==> src/rtl/int_pkg.sv <==
// Shared definitions for the 32-to-16 integer narrowing stream.
// Holds the beat/word widths, the unpacker state encoding and the
// classification helper that decides whether a word fits in one beat.
package int_pkg;

  localparam int OUT_W = 16;
  localparam int IN_W  = 2 * OUT_W;

  typedef enum logic [1:0] {
    IDLE = 2'd0,
    LO   = 2'd1,
    HI   = 2'd2
  } state_e;

  // A word fits in one beat when its upper half carries no information:
  // all zeros for unsigned, all copies of bit OUT_W-1 for signed.
  function automatic logic fits_half(input logic [IN_W-1:0] word,
                                     input logic            is_signed);
    logic [OUT_W-1:0] upper;
    logic             fits;
    upper = word[IN_W-1:OUT_W];
    if (is_signed) begin
      fits = (upper == {OUT_W{word[OUT_W-1]}});
    end else begin
      fits = (upper == {OUT_W{1'b0}});
    end
    return fits;
  endfunction

endpackage : int_pkg

==> src/rtl/int_narrow_unpacker.sv <==
// Narrows 32-bit integer words onto a 16-bit valid/ready stream.
// Words whose upper half is a pure zero/sign extension leave as a single
// narrow beat; all others leave as two beats, low half first. Beat fields
// are held in flops so they stay stable under backpressure, and the
// input-ready path looks through the output handshake so back-to-back
// words flow without bubbles.
module int_narrow_unpacker #(
  parameter int OUT_W = 16,
  parameter int CNT_W = 16
) (
  input  logic               clk,
  input  logic               rst_n,
  input  logic               in_valid,
  output logic               in_ready,
  input  logic [2*OUT_W-1:0] in_data,
  input  logic               in_signed,
  output logic               out_valid,
  input  logic               out_ready,
  output logic [OUT_W-1:0]   out_data,
  output logic               out_last,
  output logic               out_narrow,
  output logic               out_hi,
  output logic [CNT_W-1:0]   narrow_cnt,
  output logic [CNT_W-1:0]   wide_cnt
);

  localparam int IN_W = 2 * OUT_W;

  import int_pkg::*;

  localparam logic [CNT_W-1:0] CNT_ONE = {{(CNT_W-1){1'b0}}, 1'b1};

  state_e             state_q, state_d;
  logic [IN_W-1:0]    word_q, word_d;
  logic               out_valid_q, out_valid_d;
  logic [OUT_W-1:0]   out_data_q, out_data_d;
  logic               out_last_q, out_last_d;
  logic               out_narrow_q, out_narrow_d;
  logic               out_hi_q, out_hi_d;
  logic [CNT_W-1:0]   narrow_cnt_q, narrow_cnt_d;
  logic [CNT_W-1:0]   wide_cnt_q, wide_cnt_d;

  logic               beat_done_s;
  logic               in_ready_s;
  logic               accept_s;
  logic               fits_s;
  logic               go_load_s;
  logic               go_hi_s;
  logic               go_idle_s;

  // Handshake decode: ready when empty or when the final beat leaves now.
  always_comb begin
    beat_done_s = out_valid_q && out_ready;
    in_ready_s  = (state_q == IDLE) || (beat_done_s && out_last_q);
    accept_s    = in_valid && in_ready_s;
    fits_s      = fits_half(in_data, in_signed);
  end

  // Next-state selection: which of load / advance-to-high / drain happens.
  always_comb begin
    go_load_s    = 1'b0;
    go_hi_s      = 1'b0;
    go_idle_s    = 1'b0;
    narrow_cnt_d = narrow_cnt_q;
    wide_cnt_d   = wide_cnt_q;
    case (state_q)
      IDLE: begin
        if (accept_s) begin
          go_load_s = 1'b1;
        end else begin
          go_idle_s = 1'b0;
        end
      end
      LO: begin
        if (beat_done_s) begin
          if (out_narrow_q) begin
            narrow_cnt_d = narrow_cnt_q + CNT_ONE;
            if (accept_s) begin
              go_load_s = 1'b1;
            end else begin
              go_idle_s = 1'b1;
            end
          end else begin
            go_hi_s = 1'b1;
          end
        end else begin
          go_idle_s = 1'b0;
        end
      end
      HI: begin
        if (beat_done_s) begin
          wide_cnt_d = wide_cnt_q + CNT_ONE;
          if (accept_s) begin
            go_load_s = 1'b1;
          end else begin
            go_idle_s = 1'b1;
          end
        end else begin
          go_idle_s = 1'b0;
        end
      end
      default: begin
        go_idle_s = 1'b1;
      end
    endcase
  end

  // Register next values: new word into LO, upper half into HI, or clear.
  always_comb begin
    state_d      = state_q;
    word_d       = word_q;
    out_valid_d  = out_valid_q;
    out_data_d   = out_data_q;
    out_last_d   = out_last_q;
    out_narrow_d = out_narrow_q;
    out_hi_d     = out_hi_q;
    if (go_load_s) begin
      state_d      = LO;
      word_d       = in_data;
      out_valid_d  = 1'b1;
      out_data_d   = in_data[OUT_W-1:0];
      out_last_d   = fits_s;
      out_narrow_d = fits_s;
      out_hi_d     = 1'b0;
    end else if (go_hi_s) begin
      state_d      = HI;
      out_valid_d  = 1'b1;
      out_data_d   = word_q[IN_W-1:OUT_W];
      out_last_d   = 1'b1;
      out_narrow_d = 1'b0;
      out_hi_d     = 1'b1;
    end else if (go_idle_s) begin
      state_d      = IDLE;
      word_d       = {IN_W{1'b0}};
      out_valid_d  = 1'b0;
      out_data_d   = {OUT_W{1'b0}};
      out_last_d   = 1'b0;
      out_narrow_d = 1'b0;
      out_hi_d     = 1'b0;
    end else begin
      state_d      = state_q;
    end
  end

  // State, word and beat registers; reset drops any pending word at once.
  always_ff @(posedge clk or negedge rst_n) begin
    if (!rst_n) begin
      state_q      <= IDLE;
      word_q       <= {IN_W{1'b0}};
      out_valid_q  <= 1'b0;
      out_data_q   <= {OUT_W{1'b0}};
      out_last_q   <= 1'b0;
      out_narrow_q <= 1'b0;
      out_hi_q     <= 1'b0;
      narrow_cnt_q <= {CNT_W{1'b0}};
      wide_cnt_q   <= {CNT_W{1'b0}};
    end else begin
      state_q      <= state_d;
      word_q       <= word_d;
      out_valid_q  <= out_valid_d;
      out_data_q   <= out_data_d;
      out_last_q   <= out_last_d;
      out_narrow_q <= out_narrow_d;
      out_hi_q     <= out_hi_d;
      narrow_cnt_q <= narrow_cnt_d;
      wide_cnt_q   <= wide_cnt_d;
    end
  end

  assign in_ready   = in_ready_s;
  assign out_valid  = out_valid_q;
  assign out_data   = out_data_q;
  assign out_last   = out_last_q;
  assign out_narrow = out_narrow_q;
  assign out_hi     = out_hi_q;
  assign narrow_cnt = narrow_cnt_q;
  assign wide_cnt   = wide_cnt_q;

endmodule : int_narrow_unpacker

==> config.mk <==
export PLATFORM = asap7
export DESIGN_NAME = int_narrow_unpacker
export DESIGN_NICKNAME = d
export VERILOG_FILES = /design/src/rtl/int_pkg.sv /design/src/rtl/int_narrow_unpacker.sv
export SDC_FILE = /design/constraint.sdc
export NUM_CORES = 1
export LEC_CHECK = 0
export BUFFER_PORTS_ARGS = -buffer_cell BUFx2_ASAP7_75t_R
export CORE_UTILIZATION = 49
export CORNER = WC
export DETAILED_ROUTE_END_ITERATION = 8
export GPL_TIMING_DRIVEN = 1
export PLACE_DENSITY = 0.77
export SETUP_SLACK_MARGIN = 15.0
export SYNTH_ARGS = -nofsm -noshare
export SYNTH_HDL_FRONTEND = slang
export SYNTH_SLANG_ARGS = --single-unit
==> constraint.sdc <==
# times in ps, capacitances in fF
create_clock -name clk -period 420 [get_ports clk]
set_clock_uncertainty 15 [all_clocks]
set_input_delay 63 -clock clk [delete_from_list [all_inputs] [get_ports clk]]
set_output_delay 63 -clock clk [all_outputs]
set_load 1 [all_outputs]
==> results of run 1 <==
## worst max path at each step
| stage | startpoint | to | slack [ps] | cells after the start |
|---|---|---|---|---|
| floorplan | out_hi$_DFFE_PN0P_ | narrow_cnt[12]$_DFFE_PN0P_ | -40 | 6 |
| global placement | out_hi$_DFFE_PN0P_ | narrow_cnt[9]$_DFFE_PN0P_ | -7 | 6 |
| detailed placement | out_hi$_DFFE_PN0P_ | narrow_cnt[9]$_DFFE_PN0P_ | -15 | 6 |
| CTS | state_q[0]$_DFFE_PN0P_ | narrow_cnt[9]$_DFFE_PN0P_ | -20 | 5 |
| global route | state_q[0]$_DFFE_PN0P_ | wide_cnt[15]$_DFFE_PN0P_ | -30 | 5 |
| finish | state_q[0]$_DFFE_PN0P_ | wide_cnt[15]$_DFFE_PN0P_ | -23 | 5 |
## power by group
part	switching [mW]	total (mW)	internal [mW]
Clock	0.0558	0.0899	0.0341
Combinational	0.136	0.301	0.164
Sequential	0.0275	0.230	0.202
Total	0.219	0.621	0.401
## worst min-delay path, cell delays in order
cell,delay [ps]
BUFx2,23
BUFx2,31
AO32x1,36
## through the flow
step	power [mW]	setup WS [ps]	utilization	TNS [ps]	area, µm²
after floorplan	0.430	-40.4	-	-431	52.7
after global placement	0.478	-7.08	0.642	-22.6	62.4
after detailed placement	0.483	-14.7	0.642	-61.5	62.4
after CTS	0.607	-20.3	0.700	-142	68.0
after global routing	0.642	-30.1	0.706	-601	68.5
final	0.621	-22.5	0.706	-262	68.5
## Yosys cell counts
cell type and n:
DFFASRHQNx1 69, INVx1 67, BUFx2 26, XNOR2x2 23
NOR2x1 20, AO32x1 19, AO222x2 16, OR4x1 14
AND2x2 11, OR3x1 11, OAI21x1 8, OR2x2 6
BUFx3 5, OR5x1 5, AND4x1 4, AO21x1 4
AND5x1 3, INVx2 2, AND3x1 1, AO221x1 1
AOI211x1 1, AOI221x1 1, INVx3 1, NAND2x1 1
OR4x2 1, TIEHIx1 1, XNOR2x1 1
## layer usage
layer  vias up  track usage  share of wire
M1        1478            -              -
M2        2093        0.204           0.32
M3         327        0.190           0.49
M4          77       0.0304           0.12
M5           0       0.0449          0.063
M6           0            0              0
M7           -            0              0
## repair_timing
item / CTS / global route
resized for setup: 24 / 12
hold buffers: 35 / 0
setup buffers: 5 / 1
hold endpoints to repair: 63 / 0
pin swaps: 11 / 3
endpoints found under the setup margin: 57 / 61
gates cloned: 9 / 1
## cell type report
type                       instances  area (µm²)
clock buffer                      11        1.01
clock inverter                     5       0.408
fill                             474        28.6
inverter                          70        3.12
multi-input combinational        154        18.5
sequential                        69        26.2
tap                               72        2.10
tie                               69        3.02
timing repair buffer             181        14.2
## sequential cells by signal, indices dropped and copies added (netlist names)
| register | count |
|---|---|
| state_q | 1 |
| out_valid | 1 |
| out_last | 1 |
| wide_cnt | 16 |
| out_hi | 1 |
| narrow_cnt | 16 |
| word_q | 16 |
| out_narrow | 1 |
| out_data | 16 |
## kinds of logic after synthesis
kind of cell / Yosys count / share of synthesized area
AOI/OAI and AO/OA: 50 / 0.138
xor gates and xnor gates: 24 / 0.0779
buffers and inverters: 101 / 0.110
DFF: 69 / 0.527
other: 1 / 0.000882
and+or+nand+nor: 77 / 0.146
==> flow_summary.yaml, run 1 <==
detailed_routing:
  wl_per_cell_um: 1.80
  firstDrtPassIters: 4
  initialDrtViolationCount: 113
  via_count: 3975
  wl_m2_um: 368
  routed-wl-m3_um: 558
  vias_per_cell: 6.30
  drcViolationCount: 0
  antenna_left: 0
  routed_wl_um: 1140
  dr_wl_m4_um: 136
global_routing:
  grt_pass1_vias: 3714
  track_usage: 0.0953
  grt_max_degree: 32
  grt_pass1_wl_um: 1810
  gr-total-overflow: 0
final_layout:
  drive_gt1_frac: 0.469
  num_antenna_cells: 0
  fin_nets: 591
  areaGrowthSynthToFinish_pct: 38.2
  final_common_cell: "BUFx2"
  mostFrequentLayoutCells: "BUFx2 (165), DFFASRHQNx1 (69), TIEHIx1 (69)"
  stdcell_count: 631
placement:
  place.gp.congestion: 0.557
  placed_cells: 565
  portBuffers: 89
  dpl.hpwl_um: 792
timing:
  period_minus_slack_ps: 443
  drv_slew: 0
  finalHoldViolations: 0
  rsz0062_at_grt: "yes"
  hold_ws_ps: 7.01
  relSlewSlack: 0.352
  fmax_ghz: 2.26
  setup_ws_ps: -22.5
  worstMarginPinSlew_ps: 207
  post-route-period-util: 1.05
  finalSetupViolations: 31
clock_tree:
  htree_levels: 3
  clockBufferDepth: 2
  clk_latency_ps: 97
  cts_root_buffer: "BUFx2"
  cts.clk_slew.worst_paths_ps: 60
  cts_tree: "done"
  cts.sinks: 69
  cts_made_buffers: 9
logic_synthesis:
  netlist_area_um2: 49.6
  avgSynthCellArea_um2: 0.154
  synth_top_area_frac: 0.527
  postSynthCellCount: 322
  ys_seq_area_frac: 0.527
  postSynthRegisterBits: 69
  synth.distinct_cells: 27
  yosys_warnings: 1
  synth_top_area_cell: "DFFASRHQNx1"
  synth_area_leaders: "DFFASRHQNx1 (53%), XNOR2x2 (7.4%), INVx1 (5.9%)"
floorplan:
  rows: 36
  die_h_um: 12.1
  core-area_um2: 97.1
  die_w_um: 12.1
  die_area_um2: 145
  pin_count: 90
  start_util: 0.511
hold_path:
  hold_path_end: "word_q[21]$_DFFE_PN0P_"
  hp-class: "primary input to register"
  hold_depth: 3
  worstHoldStart: "in_data[21]"
pwr:
  power_density_nw_per_um2: 9060
  leakage_nw: 629
  ir_drop_v: 0.00345
critical_path:
  worstSetupEndpointType: "register"
  critPathRequiredTime_ps: 483
  slowest_delay_ps: 111
  critical_path_class: "register to register"
  critPathTopFamily: "simple AND/OR/NAND/NOR gates"
  reg2regPathDepth: 5
  r2r_slack_ps: -23
  start_kind: "register"
  cp.arrival_ps: 506
  critPathSlowestCell: "DFFASRHQNx1"
  rr_startpoint: "state_q[0]$_DFFE_PN0P_"
  crit_fanout: 4
  timing.rr.end: "wide_cnt[15]$_DFFE_PN0P_"
  worst-path-buf-inv: 1
  path_cells: "INVx1 > OR4x1 > OR5x1 > OR4x1 > XNOR2x2"
  cp_common_cell: "OR4x1"
status:
  violations: "setup timing"
  status: "finished, violations left"
job:
  cap_violations: 0
Note: power is estimated with default switching activity, not from simulation.
==> run 2: changes to the inputs <==
--- a/config.mk
+++ b/config.mk
@@ -6,11 +6,11 @@
 export NUM_CORES = 1
 export LEC_CHECK = 0
 export BUFFER_PORTS_ARGS = -buffer_cell BUFx2_ASAP7_75t_R
-export CORE_UTILIZATION = 49
+export CORE_UTILIZATION = 30
 export CORNER = WC
+export CTS_BUF_LIST = BUFx4_ASAP7_75t_R
 export DETAILED_ROUTE_END_ITERATION = 8
 export GPL_TIMING_DRIVEN = 1
-export PLACE_DENSITY = 0.77
 export SETUP_SLACK_MARGIN = 15.0
 export SYNTH_ARGS = -nofsm -noshare
 export SYNTH_HDL_FRONTEND = slang
==> run 2 against run 1 <==
Net effect: the flow still finishes with violations (setup timing); clock power increased by 3.2%; combinational power decreased by 12%; final area shrank 1.4%; first-iteration DRC count grew 19%; register-to-register slack improved by 12 ps; sequential cell count stayed put; largest power group unchanged.
==> flow_summary.yaml, run 2 (synthesis results as in run 1) <==
clock_tree:
  clk_latency_ps: 92
  clockBufferDepth: 2
  cts_tree: "done"
  cts.sinks: 69
  cts_made_buffers: 9
  htree_levels: 3
  cts_root_buffer: "BUFx4"
  cts.clk_slew.worst_paths_ps: 33
detailed_routing:
  wl_per_cell_um: 1.71
  drcViolationCount: 0
  via_count: 3798
  initialDrtViolationCount: 134
  firstDrtPassIters: 4
  antenna_left: 0
  routed_wl_um: 1090
  vias_per_cell: 5.93
pwr:
  switchingPower_mw: 0.202
  ir_drop_v: 0.00220
  clkPwrFrac: 0.158
  combPwrFrac: 0.452
  intPower_mw: 0.384
  leakage_nw: 598
  seq_power_share: 0.390
  power_density_nw_per_um2: 8680
  swShare: 0.344
final_layout:
  stdcell_area_um2: 67.6
  num_antenna_cells: 0
  mostFrequentLayoutCells: "BUFx2 (158), DFFASRHQNx1 (69), TIEHIx1 (69)"
  final_common_cell: "BUFx2"
  fillers: 809
  drive_gt1_frac: 0.452
  areaGrowthSynthToFinish_pct: 36.2
  fin_nets: 578
  register_area_um2: 26.2
  multiInputGateArea_um2: 18.0
timing:
  finalHoldViolations: 0
  hold_ws_ps: 6.28
  drv_slew: 0
  fmax_ghz: 2.32
  setup_ws_ps: -10.8
  post-route-period-util: 1.03
  rsz0062_at_grt: "yes"
  worstMarginPinSlew_ps: 136
  relSlewSlack: 0.574
  period_minus_slack_ps: 431
  fin_tns_setup_ps: -27.5
  finalSetupViolations: 3
floorplan:
  pin_count: 90
  start_util: 0.305
  core-area_um2: 162
  die_w_um: 14.9
  die_area_um2: 221
  rows: 47
  die_h_um: 14.9
critical_path:
  worstSetupEndpointType: "register"
  crit_fanout: 4
  reg2regPathDepth: 5
  timing.rr.end: "wide_cnt[15]$_DFFE_PN0P_"
  rr_startpoint: "state_q[0]$_DFFE_PN0P_"
  cp.arrival_ps: 479
  setup.worst_path.start: "state_q[0]$_DFFE_PN0P_"
  critical_path_class: "register to register"
  start_kind: "register"
  critPathRequiredTime_ps: 468
  r2r_slack_ps: -11
  cp-endpoint: "wide_cnt[15]$_DFFE_PN0P_"
hold_path:
  hp-class: "primary input to asynchronous set/reset pin"
global_routing:
  grt_max_degree: 36
  gr-total-overflow: 0
  m2_usage: 0.120
  grt_use_m3: 0.123
  track_usage: 0.0614
  grt_pass1_vias: 3825
  grt.m4_usage: 0.0224
  grt_busiest_layer: "M3"
  grt_pass1_wl_um: 1740
job:
  cap_violations: 0
placement:
  portBuffers: 89
  place.gp.congestion: 0.563
  place_area_um2: 62.8
  dpl.hpwl_um: 813
  dp_slack_ps: -12.0
status:
  violations: "setup timing"
  status: "finished, violations left"
run 2: layer usage:
layer	up-vias	wire (µm)	part of all wire
M1	1451	-	-
M2	2077	392	0.36
M3	198	542	0.50
M4	72	85	0.078
M5	0	74	0.068
M6	0	0	0
M7	-	0	0
run 2: power by group through the flow:
stage	logic, mW	clock network (mW)	registers (mW)
global route	0.280	0.100	0.231
detailed placement	0.250	0	0.233
floorplan	0.195	0	0.235
global placement	0.247	0	0.232
finish	0.265	0.0928	0.229
CTS	0.263	0.0956	0.229
run 2: final cells by class:
class                   count  share of cell area
well taps                  94              0.0406
flip-flops and latches     69               0.387
multi-input cells         151               0.266
tie cells                  69              0.0447
clock buffers              11              0.0166
inverters                  70              0.0462
repair buffers            171               0.193
clock inverters             5             0.00518
run 2: metrics by stage:
stage / power (mW) / std cells / util
global placement: 0.479 / 582 / 0.386
finish: 0.587 / 640 / 0.416
detailed placement: 0.482 / 582 / 0.386
global route: 0.612 / 640 / 0.416
floorplan: 0.430 / 390 / -
CTS: 0.588 / 638 / 0.414
run 2: worst min-delay path by stage:
| stage | startpoint | endpoint | slack [ps] |
|---|---|---|---|
| floorplan | rst_n | narrow_cnt[0]$_DFFE_PN0P_ | 20 |
| global placement | rst_n | wide_cnt[12]$_DFFE_PN0P_ | 65 |
| detailed placement | rst_n | wide_cnt[12]$_DFFE_PN0P_ | 66 |
| CTS | in_data[15] | out_data[15]$_DFFE_PN0P_ | 2 |
| global route | rst_n | word_q[28]$_DFFE_PN0P_ | 2 |
| finish | rst_n | out_last$_DFFE_PN0P_ | 6 |
run 2: repair_timing:
action	4_1_cts	5_1_grt
hold endpoints to repair	51	1
setup endpoints to repair	44	54
hold buffers	33	1
pin swaps	3	10
gates resized for setup	4	7
setup buffers	7	1
run 2: worst max-delay path: stages (launching register included):
cell,delay (ps)
DFFASRHQNx1,97
INVx1,23
OR4x1,72
OR5x1,82
OR4x1,67
XNOR2x2,46
